[src/rtl/adc_display_pkg.sv]
// rtl/adc_display_pkg.sv - shared defaults and FSM encoding for the ADC voltage display path
// Contents:
//   ADC_WIDTH_DEF, AVG_LOG2_DEF, VREF_DV_DEF : default sample width, averaging window, full scale
//   DV_MAX, DD_ITERS                         : display clamp (9.9 V) and double-dabble iteration count
//   adc_state_e                              : conversion FSM states
package adc_display_pkg;

    localparam int ADC_WIDTH_DEF = 12;
    localparam int AVG_LOG2_DEF  = 4;
    localparam int VREF_DV_DEF   = 33;

    // Two BCD digits can show at most 9.9 V.
    localparam int DV_MAX        = 99;
    // One double-dabble iteration per bit of the 7-bit voltage.
    localparam int DD_ITERS      = 7;

    typedef enum logic [1:0] {
        ST_ACCUM = 2'd0,
        ST_SCALE = 2'd1,
        ST_CONV  = 2'd2,
        ST_DONE  = 2'd3
    } adc_state_e;

endpackage

[src/rtl/bin2bcd_seq.sv]
// rtl/bin2bcd_seq.sv - sequential double-dabble, 7-bit binary to two BCD digits
// Ports:
//   sys_clk, rst_n : clock, asynchronous active-low reset (drops any conversion in flight)
//   start          : load bin; iterations run on the following DD_ITERS edges
//   bin            : 7-bit binary value (0..99)
//   done           : high during the cycle whose closing edge performs the last iteration
//   bcd            : {tens, ones} BCD digits; final once the last iteration has run
module bin2bcd_seq
    import adc_display_pkg::*;
(
    input  logic       sys_clk,
    input  logic       rst_n,
    input  logic       start,
    input  logic [6:0] bin,
    output logic       done,
    output logic [7:0] bcd
);

    // {tens[3:0], ones[3:0], bin[6:0]}
    logic [14:0] sh_q, sh_d;
    logic [2:0]  cnt_q, cnt_d;
    logic        run_q, run_d;
    logic [14:0] adj;

    always_comb begin
        sh_d  = sh_q;
        cnt_d = cnt_q;
        run_d = run_q;

        // Add-3 correction on any digit >= 5 so the following shift carries correctly.
        adj = sh_q;
        if (adj[10:7] >= 4'd5) begin
            adj[10:7] = adj[10:7] + 4'd3;
        end
        if (adj[14:11] >= 4'd5) begin
            adj[14:11] = adj[14:11] + 4'd3;
        end

        if (start) begin
            sh_d  = {8'd0, bin};
            cnt_d = 3'd0;
            run_d = 1'b1;
        end else if (run_q) begin
            sh_d  = {adj[13:0], 1'b0};
            cnt_d = cnt_q + 3'd1;
            if (done) begin
                run_d = 1'b0;
            end
        end
    end

    always_ff @(posedge sys_clk or negedge rst_n) begin
        if (!rst_n) begin
            sh_q  <= '0;
            cnt_q <= '0;
            run_q <= 1'b0;
        end else begin
            sh_q  <= sh_d;
            cnt_q <= cnt_d;
            run_q <= run_d;
        end
    end

    assign done = run_q && (cnt_q == 3'(DD_ITERS - 1));
    assign bcd  = sh_q[14:7];

endmodule

[src/rtl/adc_voltage_bcd.sv]
// rtl/adc_voltage_bcd.sv - averages ADC samples and presents the voltage as packed BCD
// Ports:
//   sys_clk, rst_n       : clock, asynchronous active-low reset
//   adc_data, adc_valid  : raw unsigned sample and its one-cycle qualifier
//   oled_display_digital : [7:4] = volts, [3:0] = tenths of a volt, held between updates
//   update               : one-cycle pulse when oled_display_digital is reloaded
//   busy                 : high while scaling or converting to BCD
module adc_voltage_bcd
    import adc_display_pkg::*;
#(
    parameter int ADC_WIDTH = ADC_WIDTH_DEF,
    parameter int AVG_LOG2  = AVG_LOG2_DEF,
    parameter int VREF_DV   = VREF_DV_DEF
) (
    input  logic                 sys_clk,
    input  logic                 rst_n,
    input  logic [ADC_WIDTH-1:0] adc_data,
    input  logic                 adc_valid,
    output logic [7:0]           oled_display_digital,
    output logic                 update,
    output logic                 busy
);

    localparam int ACC_W  = ADC_WIDTH + AVG_LOG2;
    // Eight extra bits keep avg * VREF_DV exact for any VREF_DV up to 255.
    localparam int PROD_W = ADC_WIDTH + 8;

    adc_state_e            state_q, state_d;
    logic [ACC_W-1:0]      acc_q, acc_d;
    logic [AVG_LOG2-1:0]   cnt_q, cnt_d;
    logic [ADC_WIDTH-1:0]  avg_q, avg_d;
    logic [7:0]            out_q, out_d;
    logic                  update_q, update_d;

    logic [ACC_W-1:0]      sum;
    logic                  win_done;
    logic [PROD_W-1:0]     prod;
    logic [7:0]            dv_full;
    logic [6:0]            dv;
    logic                  bcd_start;
    logic                  bcd_done;
    logic [7:0]            bcd;

    // Scaling works from the registered average, so no sample input reaches an output.
    always_comb begin
        prod    = PROD_W'(avg_q) * PROD_W'(VREF_DV);
        dv_full = 8'(prod >> ADC_WIDTH);
        dv      = (dv_full > 8'(DV_MAX)) ? 7'(DV_MAX) : dv_full[6:0];
    end

    assign bcd_start = (state_q == ST_SCALE);

    always_comb begin
        state_d  = state_q;
        acc_d    = acc_q;
        cnt_d    = cnt_q;
        avg_d    = avg_q;
        out_d    = out_q;
        update_d = 1'b0;
        win_done = 1'b0;

        // Accumulation runs in every state; the closing sample is folded into the
        // average directly and the next window starts from zero on the same edge.
        sum = acc_q + ACC_W'(adc_data);
        if (adc_valid) begin
            if (&cnt_q) begin
                acc_d    = '0;
                cnt_d    = '0;
                win_done = 1'b1;
            end else begin
                acc_d = sum;
                cnt_d = cnt_q + 1'b1;
            end
        end

        case (state_q)
            ST_ACCUM: begin
                if (win_done) begin
                    avg_d   = sum[ACC_W-1:AVG_LOG2];
                    state_d = ST_SCALE;
                end
            end
            ST_SCALE: begin
                state_d = ST_CONV;
            end
            ST_CONV: begin
                if (bcd_done) begin
                    state_d = ST_DONE;
                end
            end
            ST_DONE: begin
                out_d    = bcd;
                update_d = 1'b1;
                state_d  = ST_ACCUM;
            end
            default: begin
                state_d = ST_ACCUM;
            end
        endcase
    end

    always_ff @(posedge sys_clk or negedge rst_n) begin
        if (!rst_n) begin
            state_q  <= ST_ACCUM;
            acc_q    <= '0;
            cnt_q    <= '0;
            avg_q    <= '0;
            out_q    <= 8'h00;
            update_q <= 1'b0;
        end else begin
            state_q  <= state_d;
            acc_q    <= acc_d;
            cnt_q    <= cnt_d;
            avg_q    <= avg_d;
            out_q    <= out_d;
            update_q <= update_d;
        end
    end

    bin2bcd_seq u_bin2bcd (
        .sys_clk (sys_clk),
        .rst_n   (rst_n),
        .start   (bcd_start),
        .bin     (dv),
        .done    (bcd_done),
        .bcd     (bcd)
    );

    assign oled_display_digital = out_q;
    assign update               = update_q;
    assign busy                 = (state_q == ST_SCALE) || (state_q == ST_CONV);

endmodule

[config.mk]
export PLATFORM = ihp-sg13g2
export DESIGN_NAME = adc_voltage_bcd
export DESIGN_NICKNAME = d
export VERILOG_FILES = /design/src/rtl/adc_display_pkg.sv /design/src/rtl/bin2bcd_seq.sv /design/src/rtl/adc_voltage_bcd.sv
export SDC_FILE = /design/constraint.sdc
export NUM_CORES = 1
export LEC_CHECK = 0
export BUFFER_PORTS_ARGS = -buffer_cell sg13g2_buf_4
export CAP_MARGIN = 20
export CORE_MARGIN = 25
export CORE_UTILIZATION = 55
export DETAILED_ROUTE_END_ITERATION = 8
export PLACE_DENSITY_LB_ADDON = 0.1
export SYNTH_ARGS = -nofsm -noshare
export SYNTH_HDL_FRONTEND = slang
export SYNTH_SLANG_ARGS = --single-unit
[constraint.sdc]
create_clock -name sys_clk -period 2.4 [get_ports sys_clk]
set_input_delay 0.24 -clock sys_clk [delete_from_list [all_inputs] [get_ports sys_clk]]
set_output_delay 0.24 -clock sys_clk [all_outputs]
set_load 0.01 [all_outputs]
Word level (Yosys, flattened, before mapping)
Index checks and enable logic that the tools add are counted.
{"block": "totals", "ff_bits": 62, "output_inout_bits": 10}
{"block": "op_classes", "n_reduce_logical": 7, "mul": 1, "n_eq_ne": 6, "add_sub_neg": 5, "mux": 18, "order_cmp": 3}
{"cell": "$mux W15", "count": 2}
{"cell": "$mul A12 B6 Y18 const B", "count": 1}
{"cell": "$add A16 B12 Y16", "count": 1}
{"cell": "$mux W16", "count": 1}
{"cell": "$mux W3", "count": 3}
{"cell": "$ge A4 B3 Y1 const B", "count": 2}
{"cell": "$mux W4", "count": 2}
{"cell": "$pmux W2 S4", "count": 1}
{"cell": "$gt A6 B7 Y1 const B", "count": 1}
{"cell": "$mux W7", "count": 1}
{"cell": "$mux W1", "count": 6}
{"cell": "$add A4 B1 Y4 const B", "count": 1}
{"cell": "$add A4 B2 Y4 const B", "count": 1}
{"cell": "$eq A2 B2 Y1 const B", "count": 2}
{"cell": "$mux W2", "count": 2}
{"cell": "$ne A2 B2 Y1 const B", "count": 2}
{"cell": "$reduce_and A2 Y1", "count": 2}
{"cell": "$reduce_and A4 Y1", "count": 1}
{"cell": "$add A3 B1 Y3 const B", "count": 1}
{"cell": "$add A3 B2 Y3 const B", "count": 1}
{"cell": "$eq A3 B3 Y1 const B", "count": 1}
{"cell": "$eq A2 B1 Y1 const B", "count": 1}
{"cell": "$logic_not A2 Y1", "count": 1}
{"cell": "$reduce_bool A2 Y1", "count": 1}
{"cell": "2 further kinds", "count": 2}

Longest topological paths before layout
Gate-level depths: netlist (run 1).
{"block": "depth", "depth_word": 5, "depth_mapped": 11, "mapped_depth_nobuf": 8}

Cells and area by module
Synthesis (run 1) repeated with hierarchy kept, for this count alone.
{"block": "unflattened", "cells_unflattened": 414, "area_unflattened_um2": 6516.9}
{"module": "adc_voltage_bcd", "area_each_um2": 4762.5, "instances": 1, "seq_area_each_um2": 2106.5, "cells_each": 308}
{"module": "bin2bcd_seq", "area_each_um2": 1754.4, "instances": 1, "seq_area_each_um2": 930.8, "cells_each": 106}

Worst setup path after synthesis (run 1)
No wires, ideal clock.
{"block": "synth_timing", "path_type": "input port to flip-flop", "from": "input port adc_data[0]", "to": "register acc_q[15]", "t_arrival_ns": 1.605, "setup_time_ns": 0.125, "path_slack_ns": 0.670, "cell_stages": 10, "required_ns": 2.275, "path_cell_list": "nand3_1 a221oi_1 a221oi_1 a221oi_1 o21ai_1 a221oi_1 buf_4 buf_16 a21o_2 nand3_1"}
{"block": "synth_between", "elab_chain_len": 2}
{"element": "from (decl)", "line_no": "adc_voltage_bcd.sv:17", "text": "input logic [ADC_WIDTH-1:0] adc_data,"}
{"element": "$add A16 B12 Y16", "line_no": "adc_voltage_bcd.sv:64", "text": "sum = acc_q + ACC_W'(adc_data);"}
{"element": "$mux W16", "line_no": "adc_voltage_bcd.sv:66", "text": "if (&cnt_q) begin"}
{"element": "to (signal assigned)", "line_no": "adc_voltage_bcd.sv:105", "text": "acc_q <= '0;"}
{"element": "to (signal assigned)", "line_no": "adc_voltage_bcd.sv:112", "text": "acc_q <= acc_d;"}
{"element": "to (decl)", "line_no": "adc_voltage_bcd.sv:29", "text": "logic [ACC_W-1:0] acc_q, acc_d;"}
No other way between the ends.
A chain may end at the register's enable or synchronous reset.

Worst setup path after layout (run 1)
{"block": "layout_timing", "from": "register acc_q[0]", "to": "register acc_q[13]"}
{"block": "layout_between", "elab_chain_len": 2}
{"element": "$add A16 B12 Y16", "line_no": "adc_voltage_bcd.sv:64"}
{"element": "$mux W16", "line_no": "adc_voltage_bcd.sv:66"}
No other way between the ends.

==> results.py, run 1 <==
metrics = {
    "synth": {
        "synth_top_area_frac": 0.420,
        "post_synth.cell_area_avg_sq_um": 15.0,
        "synthTopCellsByArea": "sg13g2_dfrbpq_1 42%, sg13g2_o21ai_1 5.8%, sg13g2_nand2_1 5.2%, sg13g2_xnor2_1 4.6%, sg13g2_mux2_1 4.3%",
        "synth.ff_latch_count": 62,
        "netlist-cell-type-count": 33,
        "dominantRegCellSynth": "sg13g2_dfrbpq_1",
        "syn-cell-area_sq_um": 7240,
        "ys_warn_count": 1,
        "post-synth-top-area-cell": "sg13g2_dfrbpq_1",
        "synth.net_count": 496,
        "synth_sequential_area_ratio": 0.420,
        "syn-instance-count": 481,
    },
    "sta": {
        "setup_viol": 0,
        "fin_hold_ws_ns": 0.114,
        "timing_hold_violations_final": 0,
        "period_utilization": 0.850,
        "timing.max_slew.rel_slack": 0.776,
        "max_freq_mhz": 490,
        "rsz0062_at_grt": "no",
        "fin_skew_ns": 0.00623,
        "setup-tns-final_ns": 0,
        "fanout_violations": 1,
        "timing.final.max_slew_violations": 0,
        "post-route-min-period_ns": 2.04,
        "tightest_slew_ns": 0.562,
        "fin_ws_ns": 0.361,
    },
    "grt": {
        "vias_in_the_first_global_route": 3365,
        "initial_antenna_violation_count": 0,
        "global_route.overflow_total": 0,
        "grt_pass1_wl_mm": 20.3,
        "grt_start_max_net_pins": 17,
        "overall_global_routing_resource_usage": 0.0647,
    },
    "power": {
        "pwr-share-seq": 0.510,
        "pwr_density_cell_nw_per_um2": 581,
        "switching_part_of_the_total": 0.302,
        "finalPower_mw": 4.55,
        "p_int_mw": 3.17,
        "cellLeakagePower_nw": 340,
        "ir_worst_vdd_mv": 4.50,
        "clockPowerShare": 0.174,
        "power.share.combinational": 0.316,
        "switchingPower_mw": 1.37,
    },
    "cts": {
        "cts.sinks": 62,
        "htree_num_levels": 4,
        "post_cts_resize_count": 0,
        "clockBufferDepth": 2,
        "clk-insertion-delay-late_ns": 0.33,
        "cts_buffers": 17,
        "tritoncts": "done",
        "cts_root_buf": "sg13g2_buf_4",
        "ctsHoldBuffers": 0,
        "postCtsSetupRepairBufs": 0,
        "cts.clk_slew.worst_paths_ns": 0.03,
    },
    "worst_hold_path": {
        "min-delay-path-class": "in2reg",
        "min_to": "acc_q[0]",
        "min_path_cells": 3,
        "min-delay-start": "adc_data[0]",
    },
    "cells_and_area": {
        "final_nets": 536,
        "post_route_cells_drive_above_1_share": 0.0864,
        "fin_area_sq_um": 7820,
        "finalCoreUtilization": 0.624,
        "post_synthesis_to_final_layout_area_growth_pct": 8.07,
        "diodes": 0,
        "post_layout_nonfiller_instances": 521,
    },
    "die": {
        "floorplan.die.height_um": 165,
        "die_width_um": 165,
        "ioPinCount": 25,
        "dieArea_sq_um": 27100,
        "core_region_area_sq_um": 12500,
        "tapcell.inserted": 0,
        "std_cell_rows": 29,
        "floorplan.initialDensity": 0.578,
    },
    "setup_path": {
        "critical_path_required_ns": 2.61,
        "critPathArrivalTime_ns": 2.25,
        "crit_path_max_fanout": 8,
        "timing.critical_path.mode_cell": "sg13g2_a221oi_1",
        "timing.critical_path.from_type": "flip-flop",
        "regToRegStartpoint": "acc_q[0]",
        "critical_path.reg2reg.endpoint": "acc_q[13]",
        "worst_path_largest_cell_delay_ns": 0.33,
        "worstSetupEndpointType": "flip-flop",
        "worstRegToRegCells": 9,
        "critical-path-slowest-cell": "sg13g2_a221oi_1",
        "regToRegSetupSlack_ns": 0.36,
        "path_cells": "nand3_1, a221oi_1, a221oi_1, a221oi_1, o21ai_1, a221oi_1, buf_1, and3_1, o21ai_1",
        "crit_path_start": "acc_q[0]",
        "worst-setup-path-type": "reg2reg",
    },
    "detailed_routing": {
        "drc_errors": 0,
        "drtIter0Drc": 217,
        "drt_wl_total_mm": 12.0,
        "detail_route.wl_per_cell_um": 23.0,
        "metal2_length_mm": 6.39,
        "metal3_wirelength_mm": 5.29,
        "routed_via_density": 6.46,
        "drt_pre_antenna_iters": 4,
        "ant_nets": 0,
        "dr_wl_metal4_um": 283,
        "vias": 3365,
    },
    "job": {
        "timing.max_cap.violations": 0,
    },
    "placed_design": {
        "preCtsSetupSlack_ns": 0.287,
        "placedCellCount": 502,
        "hpwl_mm": 9.17,
        "gp_congestion": 0.450,
        "portBuffers": 24,
        "placedInstanceArea_sq_um": 7420,
    },
    "run_status": {
        "status": "complete, but fails checks",
        "failed_checks": "fanout limit",
    },
}
routing by layer:
metal | track usage | vias up | share of wire
Metal1 | - | 1796 | -
Metal2 | 0.164 | 1516 | 0.53
Metal3 | 0.102 | 53 | 0.44
Metal4 | 0 | 0 | 0.024
Metal5 | 0 | - | 0
cells in the mapped netlist (all sizes together) (2+ instances only):
library cell / number
nand2b: 7
nand2: 52
buf: 39
nor3: 11
nand4: 15
a221oi: 9
or2: 5
nor4: 4
nor2: 41
and3: 6
dfrbpq: 62
and2: 13
and4: 2
inv: 23
nand3b: 2
a21o: 18
or4: 3
mux2: 17
or3: 5
a21oi: 26
o21ai: 46
nor2b: 4
xor2: 9
a22oi: 8
xnor2: 23
nand3: 30
placed cells by master (no fill, tap or decap), types with 4 or more instances in the layout:
| master | netlist | final |
|---|---|---|
| sg13g2_a221oi_1 | 9 | 9 |
| sg13g2_nor2b_1 | 4 | 4 |
| sg13g2_nand2b_1 | 7 | 7 |
| sg13g2_a21o_1 | 16 | 16 |
| sg13g2_nand3_1 | 30 | 30 |
| sg13g2_or3_1 | 4 | 4 |
| sg13g2_nor3_1 | 11 | 11 |
| sg13g2_buf_4 | 7 | 25 |
| sg13g2_buf_8 | 3 | 16 |
| sg13g2_xnor2_1 | 23 | 23 |
| sg13g2_xor2_1 | 9 | 9 |
| sg13g2_and2_1 | 13 | 13 |
| sg13g2_nand4_1 | 15 | 15 |
| sg13g2_mux2_1 | 17 | 17 |
| sg13g2_dfrbpq_1 | 62 | 62 |
| sg13g2_a22oi_1 | 8 | 8 |
| sg13g2_a21oi_1 | 25 | 25 |
| sg13g2_inv_1 | 23 | 25 |
| sg13g2_nand2_1 | 52 | 52 |
| sg13g2_nor2_1 | 41 | 41 |
| sg13g2_buf_1 | 28 | 37 |
| sg13g2_or2_1 | 5 | 5 |
| sg13g2_o21ai_1 | 46 | 46 |
| sg13g2_nor4_1 | 4 | 4 |
| sg13g2_and3_1 | 6 | 6 |
worst max path at each step:
stage / cells after the start / to / slack [ns]
2_1_floorplan: 10 / acc_q[15] / 0.67
6_report: 9 / acc_q[13] / 0.36
4_1_cts: 9 / acc_q[13] / 0.37
3_5_place_dp: 10 / acc_q[13] / 0.29
3_3_place_gp: 10 / acc_q[13] / 0.38
5_1_grt: 9 / acc_q[15] / 0.14
power by group through the flow:
stage	Combinational (mW)	Clock (mW)	Sequential (mW)
final	1.44	0.791	2.32
after floorplan	1.30	0	2.17
after global placement	1.39	0	2.31
after detailed placement	1.43	0	2.33
after global routing	1.62	0.851	2.38
after CTS	1.44	0.810	2.32
sequential cells by signal, indices dropped and copies added (netlist names):
| name | flops |
|---|---|
| acc_q | 16 |
| u_bin2bcd.sh_q | 15 |
| avg_q | 12 |
| oled_display_digital | 8 |
| cnt_q | 4 |
| u_bin2bcd.cnt_q | 3 |
| state_q | 2 |
| u_bin2bcd.run_q | 1 |
| update | 1 |
cells by family (layout without fill, tap and decap cells):
logic type	Yosys count	in the layout	share of synthesized area
AND/OR/NAND/NOR	200	200	0.243
multiplexers	17	17	0.0426
AO/OA/AOI/OAI	107	107	0.153
XOR/XNOR	32	32	0.0642
buffers and inverters	63	103	0.0775
flip-flops	62	62	0.420
worst max-delay path: cells and delay by family, from the launching register on:
family                 cells  cell delay [ns]
AOI/OAI and AO/OA          6             1.20
DFF                        1             0.22
buffers and inverters      1             0.20
and+or+nand+nor            2             0.30
area by class of cell:
class / count / area [sq um]
fillers: 644 / 4700
multi-input cells: 356 / 3640
flip-flops and latches: 62 / 3040
repair buffers: 61 / 617
clock buffers: 17 / 392
inverters: 23 / 125
clock inverters: 2 / 10.9
(Power assumes the default switching activity.)
==> inputs of run 2 (changes only) <==
- clock period: 2.4 -> 2 ns (I/O delays scaled with it)
==> results.py, run 2 (synthesis gave the netlist of run 1 again) <==
metrics = {
    "setup_path": {
        "critical_path_required_ns": 2.20,
        "timing.critical_path.from_type": "flip-flop",
        "critPathBufInv": 3,
        "regToRegSetupSlack_ns": 0.18,
        "worst_path_largest_cell_delay_ns": 0.26,
        "critical-path-slowest-cell": "sg13g2_nand3_1",
        "worstRegToRegCells": 11,
        "crit_path_max_fanout": 6,
        "critPathArrivalTime_ns": 2.02,
        "path_cells": "nand3_1, a221oi_1, buf_1, buf_1, buf_1, o21ai_1, o21ai_1, nand3_1, a21o_1, o21ai_1, nand3_1",
        "cpLargestDelayFamily": "compound AO/OA/AOI/OAI gates",
        "critical_path.reg2reg.endpoint": "avg_q[3]",
        "regToRegStartpoint": "acc_q[0]",
        "worstSetupEndpointType": "flip-flop",
        "worst-setup-path-type": "reg2reg",
    },
    "worst_hold_path": {
        "min-delay-start": "adc_data[0]",
        "min_to": "acc_q[0]",
        "min-delay-path-class": "in2reg",
        "min_path_cells": 3,
    },
    "grt": {
        "vias_in_the_first_global_route": 3433,
        "grt_start_max_net_pins": 17,
        "overall_global_routing_resource_usage": 0.0639,
        "global_route.overflow_total": 0,
        "grt_pass1_wl_mm": 20.3,
        "initial_antenna_violation_count": 0,
    },
    "detailed_routing": {
        "drt_pre_antenna_iters": 4,
        "ant_nets": 0,
        "vias": 3466,
        "drtIter0Drc": 167,
        "detail_route.wl_per_cell_um": 22.9,
        "drc_errors": 0,
        "routed_via_density": 6.58,
        "drt_wl_total_mm": 12.1,
    },
    "power": {
        "pwr_density_cell_nw_per_um2": 695,
        "ir_worst_vdd_mv": 9.64,
        "cellLeakagePower_nw": 335,
    },
    "cells_and_area": {
        "finalCoreUtilization": 0.629,
        "post_route_cells_drive_above_1_share": 0.0968,
        "top_register": "acc_q",
        "layout_commonest_cell": "sg13g2_dfrbpq_1",
        "largest_registers": "acc_q x16, u_bin2bcd.sh_q x15, avg_q x12",
        "post_layout_nonfiller_instances": 527,
        "fillers": 656,
        "largest_reg_flops": 16,
        "post_synthesis_to_final_layout_area_growth_pct": 8.83,
        "most-common-layout-cells": "62 x sg13g2_dfrbpq_1, 52 x sg13g2_nand2_1, 46 x sg13g2_o21ai_1",
        "final_nets": 542,
        "diodes": 0,
    },
    "die": {
        "tapcell.inserted": 0,
        "floorplan.initialDensity": 0.578,
        "die_width_um": 165,
        "dieArea_sq_um": 27100,
        "core_region_area_sq_um": 12500,
        "std_cell_rows": 29,
        "ioPinCount": 25,
        "floorplan.die.height_um": 165,
    },
    "sta": {
        "fin_skew_ns": 0.00388,
        "setup_viol": 0,
        "rsz0062_at_grt": "no",
        "period_utilization": 0.910,
        "timing_hold_violations_final": 0,
        "fanout_violations": 1,
        "setup-tns-final_ns": 0,
        "fin_hold_ws_ns": 0.0764,
        "timing.final.max_slew_violations": 0,
        "timing.max_slew.rel_slack": 0.836,
        "tightest_slew_ns": 0.411,
        "fin_ws_ns": 0.180,
        "max_freq_mhz": 550,
        "post-route-min-period_ns": 1.82,
    },
    "cts": {
        "cts_buffers": 17,
        "clockBufferDepth": 2,
        "tritoncts": "done",
        "ctsHoldBuffers": 0,
        "htree_num_levels": 4,
        "clk-insertion-delay-late_ns": 0.32,
        "cts.clk_slew.worst_paths_ns": 0.03,
        "cts_root_buf": "sg13g2_buf_4",
        "cts.sinks": 62,
    },
    "placed_design": {
        "hpwl_mm": 9.25,
        "preCtsSetupSlack_ns": 0.0844,
        "portBuffers": 24,
        "gp_congestion": 0.462,
        "placedCellCount": 506,
    },
    "run_status": {
        "status": "complete, but fails checks",
        "failed_checks": "fanout limit",
    },
    "job": {
        "timing.max_cap.violations": 0,
    },
}
-- run 2: cell types whose count changed in the layout (fill, tap and decap cells not counted) --
cell | before | now
sg13g2_buf_2 | 0 | 6
-- run 2: worst register-to-register path: stages (launching register included) --
cell and delay [ns]:
sg13g2_dfrbpq_1 0.22, sg13g2_nand3_1 0.12, sg13g2_a221oi_1 0.19, sg13g2_buf_1 0.13
sg13g2_buf_1 0.07, sg13g2_buf_1 0.08, sg13g2_o21ai_1 0.09, sg13g2_o21ai_1 0.17
sg13g2_nand3_1 0.26, sg13g2_a21o_1 0.18, sg13g2_o21ai_1 0.10, sg13g2_nand3_1 0.08
-- run 2: how the worst max path moves through the flow --
stage                startpoint   endpoint  slack (ns)  cells past startpoint
floorplan              acc_q[0]  acc_q[15]        0.29                     10
global placement    adc_data[0]  acc_q[13]        0.15                     10
detailed placement  adc_data[0]  acc_q[14]        0.08                     10
CTS                    acc_q[0]  acc_q[14]        0.13                      9
global route           acc_q[0]   acc_q[7]       0.005                     11
finish                 acc_q[0]   avg_q[3]        0.18                     11
-- run 2: timing repair --
item	CTS	global route
endpoints found under the setup margin	0	7
setup buffers	0	2
resized for setup	0	1
-- run 2: power by group --
group | total (mW) | switching (mW) | internal [mW]
logic | 1.74 | 0.920 | 0.824
clock network | 0.951 | 0.348 | 0.603
registers | 2.78 | 0.380 | 2.40
-- run 2: cell type report --
cell class / instances / area [sq um] / share of cell area
clock buffers: 17 / 392 / 0.0498
clock inverters: 2 / 10.9 / 0.00138
inverters: 23 / 125 / 0.0159
multi-input cells: 356 / 3640 / 0.462
flip-flops and latches: 62 / 3040 / 0.386
repair buffers: 67 / 671 / 0.0853
-- run 2: stage by stage --
step	instance area, sq um	power [mW]
after floorplan	7240	4.16
after global placement	7460	4.45
after detailed placement	7460	4.52
after CTS	7860	5.49
after global routing	7870	5.83
final	7870	5.47
-- run 2: per-layer routing --
metal	routed length [um]	vias up	global-route usage
Metal5	0	-	0
Metal2	5980	1564	0.160
Metal1	-	1794	-
Metal4	687	0	0
Metal3	5430	108	0.102
